`src/rtl/hc85_cascade_seq.sv`:
```
// Purpose: walks two WIDTH-bit operands through one external 4-bit HC85 comparator, LSB nibble first, chaining cascade.
// Latency: START accepted at edge 0, NIB RUN cycles, one FIN cycle; DONE and result visible after edge NIB+1.
// Backpressure: none; START is only accepted in IDLE and ignored while BUSY is high.
module hc85_cascade_seq #(
  parameter int WIDTH = 16,
  parameter int NIB   = WIDTH / 4,
  parameter int IW    = (NIB > 1) ? $clog2(NIB) : 1
) (
  input  logic             CLK,
  input  logic             RST,
  input  logic             START,
  input  logic [WIDTH-1:0] A,
  input  logic [WIDTH-1:0] B,
  output logic             BUSY,
  output logic             DONE,
  output logic             QAGB,
  output logic             QASB,
  output logic             QAEB,
  output logic             ERR,
  output logic [3:0]       CA,
  output logic [3:0]       CB,
  output logic             CIAGB,
  output logic             CIASB,
  output logic             CIAEB,
  input  logic             CQAGB,
  input  logic             CQASB,
  input  logic             CQAEB
);

  typedef enum logic [1:0] {
    S_IDLE = 2'd0,
    S_RUN  = 2'd1,
    S_FIN  = 2'd2
  } state_t;

  localparam logic [IW-1:0] LAST_IDX = IW'(NIB - 1);

  state_t           r_state;
  logic [IW-1:0]    r_idx;
  logic [WIDTH-1:0] r_a;
  logic [WIDTH-1:0] r_b;
  // Running cascade triple: result of all nibbles compared so far.
  logic             r_g;
  logic             r_s;
  logic             r_e;
  logic             r_qagb;
  logic             r_qasb;
  logic             r_qaeb;
  logic             r_err;
  logic             r_done;

  logic [WIDTH-1:0] w_a_sh;
  logic [WIDTH-1:0] w_b_sh;
  logic             w_run;
  logic             w_onehot;

  assign w_run = (r_state == S_RUN);

  // The accumulated triple must be exactly one of greater/smaller/equal.
  assign w_onehot = ({r_g, r_s, r_e} == 3'b100) ||
                    ({r_g, r_s, r_e} == 3'b010) ||
                    ({r_g, r_s, r_e} == 3'b001);

  // Select the current nibble by shifting it down to the bottom.
  always_comb begin
    w_a_sh = r_a >> {r_idx, 2'b00};
    w_b_sh = r_b >> {r_idx, 2'b00};
  end

  // Comparator drive: active nibble and cascade in RUN, neutral "equal" otherwise.
  always_comb begin
    CA    = 4'd0;
    CB    = 4'd0;
    CIAGB = 1'b0;
    CIASB = 1'b0;
    CIAEB = 1'b1;
    if (w_run) begin
      CA    = w_a_sh[3:0];
      CB    = w_b_sh[3:0];
      CIAGB = r_g;
      CIASB = r_s;
      CIAEB = r_e;
    end
  end

  // Sequencer FSM with registered result, error and done outputs.
  always_ff @(posedge CLK or posedge RST) begin
    if (RST) begin
      r_state <= S_IDLE;
      r_idx   <= '0;
      r_a     <= '0;
      r_b     <= '0;
      r_g     <= 1'b0;
      r_s     <= 1'b0;
      r_e     <= 1'b1;
      r_qagb  <= 1'b0;
      r_qasb  <= 1'b0;
      r_qaeb  <= 1'b0;
      r_err   <= 1'b0;
      r_done  <= 1'b0;
    end else begin
      r_done <= 1'b0;
      case (r_state)
        S_IDLE: begin
          if (START) begin
            r_a     <= A;
            r_b     <= B;
            r_idx   <= '0;
            r_g     <= 1'b0;
            r_s     <= 1'b0;
            r_e     <= 1'b1;
            r_state <= S_RUN;
          end
        end
        S_RUN: begin
          // Comparator output for this nibble becomes cascade for the next one up.
          r_g <= CQAGB;
          r_s <= CQASB;
          r_e <= CQAEB;
          if (r_idx == LAST_IDX) begin
            r_state <= S_FIN;
          end else begin
            r_idx <= r_idx + 1'b1;
          end
        end
        S_FIN: begin
          r_qagb  <= r_g;
          r_qasb  <= r_s;
          r_qaeb  <= r_e;
          r_err   <= ~w_onehot;
          r_done  <= 1'b1;
          r_state <= S_IDLE;
        end
        default: begin
          r_state <= S_IDLE;
        end
      endcase
    end
  end

  assign BUSY = (r_state != S_IDLE);
  assign DONE = r_done;
  assign QAGB = r_qagb;
  assign QASB = r_qasb;
  assign QAEB = r_qaeb;
  assign ERR  = r_err;

endmodule
```
`config.mk`:
```
export PLATFORM = asap7
export DESIGN_NAME = hc85_cascade_seq
export DESIGN_NICKNAME = d
export VERILOG_FILES = /design/src/rtl/hc85_cascade_seq.sv
export SDC_FILE = /design/constraint.sdc
export NUM_CORES = 1
export LEC_CHECK = 0
export BUFFER_PORTS_ARGS = -buffer_cell BUFx2_ASAP7_75t_R
export CORE_ASPECT_RATIO = 0.5
export CORE_MARGIN = 1
export CORE_UTILIZATION = 50
export CORNER = BC
export DETAILED_ROUTE_END_ITERATION = 6
export PLACE_DENSITY = 0.83
export SLEW_MARGIN = 20
export SYNTH_ARGS = -nofsm -noshare
export SYNTH_HDL_FRONTEND = slang
export SYNTH_SLANG_ARGS = --single-unit
```
`constraint.sdc`:
```
# times in ps, capacitances in fF
create_clock -name CLK -period 170 [get_ports CLK]
set_clock_uncertainty 10 [all_clocks]
set_input_delay 34 -clock CLK [delete_from_list [all_inputs] [get_ports CLK]]
set_output_delay 34 -clock CLK [all_outputs]
set_load 5 [all_outputs]
```
==> flow_summary.json, run 1 <==
{
  "outcome": "finished, violations left",
  "violations": "setup timing",
  "multiInputGateArea_um2": 13.97,
  "wl_um": 794,
  "path_class": "flop to output pin",
  "m3_length_um": 400,
  "fp-row-count": 21,
  "n_antenna_cell": 0,
  "num-fill-cells": 262,
  "cpMaxStageDelayCell": "DFFASRHQNx1",
  "ys_warn_count": 1,
  "cp.required_ps": 126,
  "clk_path_buf_depth": 2,
  "syn_area_um2": 33.16,
  "grt_pass1_wl_um": 1142,
  "drt_first_pass_iters": 4,
  "ys_seq_area_frac": 0.5031,
  "synth-seq-cells": 44,
  "synthesis.instances": 225,
  "setup_violations": 42,
  "hold_viol_final": 0,
  "io_buffers": 54,
  "grt_pass1_vias": 2457,
  "routed_via_density": 6.475,
  "path_common_cell": "BUFx6f",
  "final_nets": 409,
  "min_period_ps": 228.5,
  "worstMarginPinSlew_ps": 70.02,
  "rsz0062_at_grt": "yes",
  "highest_layer": "M5",
  "drtAntennaViolNets": 0,
  "cp-end-kind": "output pin",
  "period_share": 1.344,
  "worst_hold_path_type": "primary input to flop",
  "track_usage": 0.08665,
  "slew_headroom": 0.7812,
  "wl_m4_um": 94,
  "dieArea_um2": 104.9,
  "m2_length_um": 265,
  "die_w_um": 13.52,
  "insertion_delay_ps": 43,
  "grt_max_degree": 39,
  "cts_buffers": 5,
  "syn2layout_area_growth_pct": 41.73,
  "place_area_um2": 40.07,
  "final_design_area_no_fill_um2": 46.99,
  "worst_path_largest_cell_delay_ps": 48,
  "cts-root-buf": "BUFx4",
  "tns_ps": -871.7,
  "seq_area_um2": 16.68,
  "final_common_cell": "BUFx2",
  "vias": 2674,
  "numClockSinks": 44,
  "start_kind": "flop",
  "avgSynthCellArea_um2": 0.1474,
  "cp.arrival_ps": 184,
  "peakVddDrop_uv": 18120,
  "ios": 55,
  "clock.fmax_mhz": 4377,
  "core_area_um2": 64.91,
  "synth.distinct_cells": 25,
  "slew_violations": 0,
  "drc": 0,
  "h-tree-depth": 2,
  "layout_setup_ws_ps": -58.45,
  "layout_common_cells": "BUFx2 (65), DFFASRHQNx1 (44), TIEHIx1 (44), OA21x2 (42), NAND2x1 (32)",
  "fin_util": 0.7239,
  "worstPathCellList": "BUFx6f, NAND2x1, OA211x2, OA21x2, BUFx6f",
  "wl_per_cell_um": 1.923,
  "finalWeightedCongestion": 0.5286,
  "drive_gt1_frac": 0.5580,
  "crit_fanout": 25,
  "cts_tree": "done",
  "start_util": 0.5108,
  "clk_pin_slew_ps": 19,
  "p_leak_nw": 27.33,
  "cap_viol_max_count": 0,
  "dp_hpwl_um": 476.6,
  "dieHeight_um": 7.758,
  "grt.overflow.total": 0,
  "drt_iter0_drc": 93,
  "power_density_nw_per_um2": 59240
}
## registers in the layout, indices dropped and copies added, names as in the netlist
signal and flops:
r_a 16, r_b 16, r_idx 2, r_state 2
DONE 1, ERR 1, QAEB 1, QAGB 1
QASB 1, r_e 1, r_g 1, r_s 1
## cells in the mapped netlist
| cell | instances | area (µm²) |
|---|---|---|
| BUFx4f | 4 | 0.4666 |
| OA211x2 | 17 | 1.983 |
| INVx2 | 2 | 0.1166 |
| INVx3 | 1 | 0.07290 |
| NAND2x1 | 37 | 3.237 |
| OA21x2 | 42 | 4.287 |
| AO32x1 | 2 | 0.2333 |
| BUFx6f | 3 | 0.4374 |
| AO22x1 | 1 | 0.1312 |
| AOI21x1 | 1 | 0.1166 |
| AND2x2 | 1 | 0.08748 |
| XOR2x2 | 1 | 0.1604 |
| TIEHIx1 | 1 | 0.04374 |
| NAND3x2 | 1 | 0.2916 |
| BUFx2 | 4 | 0.2916 |
| AOI22x1 | 1 | 0.1458 |
| AND3x1 | 5 | 0.4374 |
| BUFx3 | 4 | 0.3499 |
| DFFASRHQNx1 | 44 | 16.68 |
| INVx1 | 28 | 1.225 |
| AND4x1 | 1 | 0.1021 |
| AO21x1 | 5 | 0.4374 |
| OA31x2 | 1 | 0.2187 |
| OR2x2 | 17 | 1.487 |
| OAI21x1 | 1 | 0.1166 |
## routing by layer
metal,up-vias,global-route usage
M1,977,-
M2,1439,0.1887
M3,221,0.1753
M4,37,0.03136
M5,0,0.03162
M6,0,0
M7,-,0
## final timing paths
check	from	endpoint	slack [ps]	cells after the start
min	START	r_e	2	3
min reg2reg	QAEB	QAEB	29	1
max in group asynchronous	RST	r_a[6]	82	5
min in group asynchronous	RST	ERR	11	4
max	r_idx[1]	CB[0]	-58	5
max reg2reg	r_state[1]	r_idx[0]	-15	6
## per-stage QoR
step | hold WS [ps] | total power, W | instances | worst slack, ps
CTS | 1.012 | 0.002657 | 406 | -57.20
floorplan | 24.78 | 0.001977 | 268 | -0.2435
global route | 1.805 | 0.002849 | 413 | -62.93
global placement | 29.52 | 0.002134 | 361 | -10.46
finish | 2.379 | 0.002784 | 413 | -58.45
detailed placement | 30.07 | 0.002159 | 361 | -12.51
## report_power, final
| part | total, W | switching [W] | internal [W] | leakage (nW) |
|---|---|---|---|---|
| clock network | 0.000245 | 0.000121 | 0.000124 | 0.685 |
| logic | 0.00172 | 0.000785 | 0.000937 | 21.3 |
| registers | 0.000817 | 0.000139 | 0.000679 | 5.32 |
## cell type report
cell class | count | share of cell area
Sequential cell | 44 | 0.3549
Tie cell | 44 | 0.04096
Timing Repair Buffer | 108 | 0.2237
Tap cell | 42 | 0.02606
Timing Repair inverter | 2 | 0.005275
Inverter | 31 | 0.03351
Clock buffer | 7 | 0.01831
Multi-Input combinational cell | 135 | 0.2972
## timing repair
item                                    4_1_cts  5_1_grt
endpoints found under the hold margin        25        3
pin swaps                                     2        3
hold buffers                                 20        1
endpoints found under the setup margin       30       49
setup buffers                                13        6
gates cloned                                  5        4
resized for setup                            46       24
## worst max-delay path, delay by kind of cell (launching register included)
kind,cells,cell delay [ps]
flip-flops,1,48
AO/OA/AOI/OAI,2,45
AND/OR/NAND/NOR,1,9
buffers and inverters,2,39
## logic make-up after synthesis
kind of cell | count (synthesis) | synth area share
and+or+nand+nor | 62 | 0.1702
other | 1 | 0.001319
xor gates and xnor gates | 1 | 0.004837
AOI/OAI and AO/OA | 71 | 0.2313
buffers and inverters | 46 | 0.08927
DFF | 44 | 0.5031
Power figures use the tool's default switching activity.
==> inputs of run 2 (changes only) <==
- ABC_AREA: unset -> 1
- ABC_CLOCK_PERIOD_IN_PS: unset -> 170
==> flow_summary.json, run 2 <==
{
  "outcome": "finished, violations left",
  "violations": "setup timing",
  "wl_per_cell_um": 1.912,
  "io_buffers": 54,
  "routed_via_density": 6.202,
  "setup_violations": 47,
  "synth_top_cell_area_share": 0.4819,
  "grt_pass1_vias": 2661,
  "synth_comb_area_leader": "compound AO/OA/AOI/OAI gates",
  "worst-path-stages": 6,
  "drt_first_pass_iters": 3,
  "finalHoldWorstSlack_ps": 0.4646,
  "r2r_start": "r_state[0]",
  "insertion_delay_ps": 43,
  "final_nets": 437,
  "dieHeight_um": 7.883,
  "dieArea_um2": 108.5,
  "synth-xor-area-share": 0.004634,
  "cpMaxStageDelayCell": "DFFASRHQNx1",
  "synth_compound_area_frac": 0.2540,
  "cp.arrival_ps": 188,
  "finalWeightedCongestion": 0.5022,
  "cts_tree": "done",
  "fin_util": 0.7683,
  "synth.distinct_cells": 22,
  "worst_path_largest_cell_delay_ps": 48,
  "layout_common_cells": "BUFx2 (77), AOI21x1 (49), DFFASRHQNx1 (44), TIEHIx1 (44), NOR2x1 (34)",
  "drtAntennaViolNets": 0,
  "n_antenna_cell": 0,
  "dp_hpwl_um": 484,
  "seq_area_um2": 16.68,
  "final_common_cell": "BUFx2",
  "layout_setup_ws_ps": -61.52,
  "worstPathCellList": "BUFx6f, INVx3, NOR2x1, OAI21x1, AOI21x1, BUFx3",
  "power_density_nw_per_um2": 55430,
  "synth-seq-cells": 44,
  "cap_viol_max_count": 0,
  "clock.fmax_mhz": 4319,
  "syn2layout_area_growth_pct": 47.47,
  "cts-root-buf": "BUFx4",
  "slew_violations": 0,
  "rsz0062_at_grt": "yes",
  "path_class": "flop to output pin",
  "h-tree-depth": 2,
  "cp-end-kind": "output pin",
  "peakVddDrop_uv": 19330,
  "vias": 2735,
  "hold_viol_final": 0,
  "crit_family": "buffers and inverters",
  "r2r_cells": 7,
  "period_share": 1.362,
  "crit_buf_inv": 3,
  "syn_area_um2": 34.61,
  "reg_top3": "r_a (16), r_b (16)",
  "fp-row-count": 21,
  "start_util": 0.5210,
  "place_area_um2": 42.46,
  "cts_buffers": 5,
  "drc": 0,
  "grt_pass1_wl_um": 1174,
  "ys_seq_area_frac": 0.4819,
  "track_usage": 0.08507,
  "ios": 55,
  "min_period_ps": 231.5,
  "die_w_um": 13.77,
  "final_design_area_no_fill_um2": 51.04,
  "grt.overflow.total": 0,
  "wl_um": 843,
  "cp.required_ps": 126,
  "synth_top_cells_by_area": "DFFASRHQNx1 (48%), AOI21x1 (17%), NOR2x1 (14%), OAI21x1 (6.4%), INVx1 (2.7%)",
  "p_leak_nw": 26.97,
  "num-fill-cells": 248,
  "clk_pin_slew_ps": 20,
  "power_w": 0.002830,
  "crit_fanout": 9,
  "cp-startpoint": "r_idx[0]",
  "worst_hold_path_type": "primary input to async pin",
  "grt_max_degree": 45,
  "worstMarginPinSlew_ps": 59.81,
  "slew_headroom": 0.8131,
  "yosys.area.top_type": "DFFASRHQNx1",
  "async_flop_share": 1.000,
  "synthMostInstantiatedCell": "NOR2x1",
  "netlist_top_cells_count": "NOR2x1 (55), AOI21x1 (49), DFFASRHQNx1 (44)",
  "synthAdderAreaFrac": 0,
  "drt_iter0_drc": 59,
  "avgSynthCellArea_um2": 0.1511,
  "synthesis.instances": 229,
  "yosys.area_share.simple": 0.1773,
  "core_area_um2": 66.44,
  "ys_warn_count": 1,
  "numClockSinks": 44,
  "multiInputGateArea_um2": 16.43,
  "start_kind": "flop",
  "clk_path_buf_depth": 2,
  "drive_gt1_frac": 0.4436,
  "synth_flop_cell": "DFFASRHQNx1"
}
[run 2: power by group]
part           internal [W]  switching (W)
clock             0.0000774       0.000135
combinational      0.000781       0.000968
sequential         0.000679       0.000189
[run 2: worst paths after layout]
check | endpoint | slack [ps]
hold / removal | r_s | 0.5
setup / recovery | CB[1] | -62
max in group asynchronous | r_e | 121
setup reg to reg | r_b[4] | -26
min in group CLK | r_a[10] | 2
hold reg to reg | r_b[15] | 30
[run 2: logic make-up after synthesis]
family / after synthesis
AO/OA/AOI/OAI: 76
AND/OR/NAND/NOR: 67
flip-flops: 44
buffers and inverters: 40
XOR/XNOR: 1
other: 1
[run 2: metrics by stage]
| step | cells | setup WS, ps | TNS [ps] |
|---|---|---|---|
| final | 441 | -61.52 | -1227 |
| after global routing | 441 | -63.33 | -1411 |
| after CTS | 434 | -47.67 | -1016 |
| after detailed placement | 375 | -10.07 | -78.04 |
| after global placement | 375 | -6.647 | -50.79 |
| after floorplan | 272 | -1.249 | -7.175 |
[run 2: final cells by class]
class | instances | share of cell area
Clock buffer | 5 | 0.009997
Clock inverter | 2 | 0.002856
Inverter | 24 | 0.02399
Multi-Input combinational cell | 144 | 0.3219
Sequential cell | 44 | 0.3268
Tap cell | 42 | 0.02399
Tie cell | 44 | 0.03770
Timing Repair Buffer | 135 | 0.2516
Timing Repair inverter | 1 | 0.001143
[run 2: layer usage]
| metal | global-route usage | part of all wire | wire [µm] | vias up |
|---|---|---|---|---|
| M7 | 0 | 0 | 0 | - |
| M6 | 0 | 0 | 0 | 0 |
| M5 | 0.03017 | 0.050 | 42 | 0 |
| M4 | 0.02320 | 0.090 | 76 | 51 |
| M3 | 0.1850 | 0.53 | 448 | 189 |
| M2 | 0.1785 | 0.33 | 276 | 1474 |
| M1 | - | - | - | 1021 |
[run 2: worst register-to-register path, stage delays in order, from the launching register on]
cell and delay (ps):
DFFASRHQNx1 56, BUFx6f 21, BUFx6f 14, NAND3x2 27, BUFx3 22, BUFx6f 15
NOR2x1 10, AOI21x1 10
[run 2: repair_timing]
action / 4_1_cts / 5_1_grt
hold buffers: 35 / 0
setup buffers: 11 / 8
pin swaps: 2 / 4
gates resized for setup: 44 / 34
setup endpoints to repair: 19 / 47
endpoints found under the hold margin: 35 / 0
cloned: 6 / 0
==> inputs of run 3 (changes only) <==
- PLACE_DENSITY: 0.83 -> unset
- PLACE_DENSITY_LB_ADDON: unset -> 0.12
==> flow_summary.json, run 3 (synthesis gave the netlist of run 2 again) <==
{
  "outcome": "finished, violations left",
  "violations": "setup timing",
  "power_density_nw_per_um2": 54830,
  "dieHeight_um": 7.883,
  "p_sw_frac": 0.4470,
  "grt.overflow.total": 0,
  "path_class": "flop to output pin",
  "r2r_start": "r_state[0]",
  "drc": 0,
  "clk_path_buf_depth": 2,
  "period_share": 1.317,
  "die_w_um": 13.77,
  "numClockSinks": 44,
  "cts_tree": "done",
  "drt_iter0_drc": 52,
  "drt_first_pass_iters": 2,
  "slew_headroom": 0.8239,
  "r2r_cells": 8,
  "finalHoldWorstSlack_ps": 1.076,
  "peakVddDrop_uv": 18110,
  "reg_top3": "r_a (16), r_b (16)",
  "vias": 2600,
  "setup_violations": 47,
  "p_comb_frac": 0.596,
  "hold_viol_final": 0,
  "dp_hpwl_um": 470.9,
  "dieArea_um2": 108.5,
  "cts-root-buf": "BUFx4",
  "multiInputGateArea_um2": 16.55,
  "routed_via_density": 5.923,
  "wl_m4_um": 62,
  "insertion_delay_ps": 43,
  "grt_pass1_vias": 2654,
  "min_period_ps": 224.0,
  "cp-startpoint": "r_idx[0]",
  "p_int_w": 0.001530,
  "start_kind": "flop",
  "crit_fanout": 8,
  "grt_max_degree": 39,
  "worstHoldPathCells": 4,
  "io_buffers": 54,
  "seq_area_um2": 16.68,
  "power_frac_clock": 0.093,
  "num-fill-cells": 320,
  "track_usage": 0.08465,
  "drtAntennaViolNets": 0,
  "cp-end-kind": "output pin",
  "layout_setup_ws_ps": -53.97,
  "core_area_um2": 66.44,
  "placedCellCount": 369,
  "final_common_cell": "BUFx2",
  "clock.fmax_mhz": 4465,
  "drive_gt1_frac": 0.4458,
  "seq_power_share": 0.312,
  "p_leak_nw": 25.65,
  "slew_violations": 0,
  "cp.arrival_ps": 180,
  "syn2layout_area_growth_pct": 45.75,
  "h-tree-depth": 2,
  "min_from": "CQAEB",
  "m2_length_um": 251,
  "rsz0062_at_grt": "yes",
  "worst_hold_path_type": "primary input to flop",
  "cap_viol_max_count": 0,
  "ios": 55,
  "fp-row-count": 21,
  "wl_um": 690,
  "power.switching_w": 0.001237,
  "finalWeightedCongestion": 0.5161,
  "n_antenna_cell": 0,
  "layout_common_cells": "BUFx2 (78), AOI21x1 (49), DFFASRHQNx1 (44), TIEHIx1 (44), BUFx3 (34)",
  "worstMarginPinSlew_ps": 56.36,
  "clk_pin_slew_ps": 19,
  "final_cell_count_no_fill": 439,
  "wl_per_cell_um": 1.572,
  "cp.required_ps": 126,
  "final_nets": 434,
  "cts_buffers": 5,
  "start_util": 0.5210,
  "grt_pass1_wl_um": 1156,
  "m3_length_um": 342
}
[run 3: cell types whose count changed in the layout (fill, tap and decap cells not counted), sizes merged]
| cell | delta |
|---|---|
| BUF | -1 |
| INV | -1 |
[run 3: cell type report]
type                    count  area share
flip-flops and latches     44      0.3306
well taps                  42     0.02428
repair inverters            1    0.001156
repair buffers            132      0.2350
tie cells                  44     0.03815
multi-input cells         144      0.3280
clock buffers               7     0.01705
clock inverters             1    0.001445
inverters                  24     0.02428
[run 3: critical path, cell delays in order, from the launching register on]
cell	delay (ps)
DFFASRHQNx1	45
BUFx3	20
BUFx6f	17
AOI21x1	12
OAI21x1	11
AOI21x1	10
BUFx3	18
[run 3: path summary, 6_finish.rpt]
kind	to	slack, ps
worst min-delay path	r_e	1
worst max register to register	r_idx[0]	-28
max in group asynchronous	r_a[8]	86
worst min register to register	r_b[12]	30
min in group asynchronous	r_s	12
worst max-delay path	CA[2]	-54
[run 3: power by group through the flow]
stage / Clock, W / Combinational, W / Sequential [W]
6_report: 0.000256 / 0.00165 / 0.000862
3_3_place_gp: 0 / 0.00129 / 0.000876
3_5_place_dp: 0 / 0.00131 / 0.000877
4_1_cts: 0.000260 / 0.00161 / 0.000862
5_1_grt: 0.000269 / 0.00172 / 0.000873
2_1_floorplan: 0 / 0.00111 / 0.000837
[run 3: what timing repair did]
| action | in CTS | in global routing |
|---|---|---|
| endpoints found under the hold margin | 40 | 0 |
| setup endpoints to repair | 36 | 47 |
| setup buffers | 14 | 8 |
| resized for setup | 62 | 13 |
| cloned | 6 | 1 |
| pin swaps | 9 | 1 |
| hold buffers | 36 | 0 |
[run 3: layer usage]
layer / up-vias / global-route usage / part of all wire
M2: 1402 / 0.1739 / 0.36
M3: 143 / 0.1807 / 0.50
M7: - / 0 / 0
M5: 0 / 0.02851 / 0.049
M4: 39 / 0.03226 / 0.090
M1: 1016 / - / -
M6: 0 / 0 / 0
[run 3: through the flow]
stage	worst slack [ps]	cell area, µm²	power [W]	TNS [ps]	utilization
6_report	-53.97	50.45	0.002766	-1299	0.7593
3_3_place_gp	-6.093	41.93	0.002167	-57.96	0.6311
4_1_cts	-51.75	49.69	0.002734	-1360	0.7479
3_5_place_dp	-8.433	41.93	0.002186	-92.47	0.6311
2_1_floorplan	-1.249	36.61	0.001949	-7.175	-
5_1_grt	-60.35	50.45	0.002857	-1520	0.7593
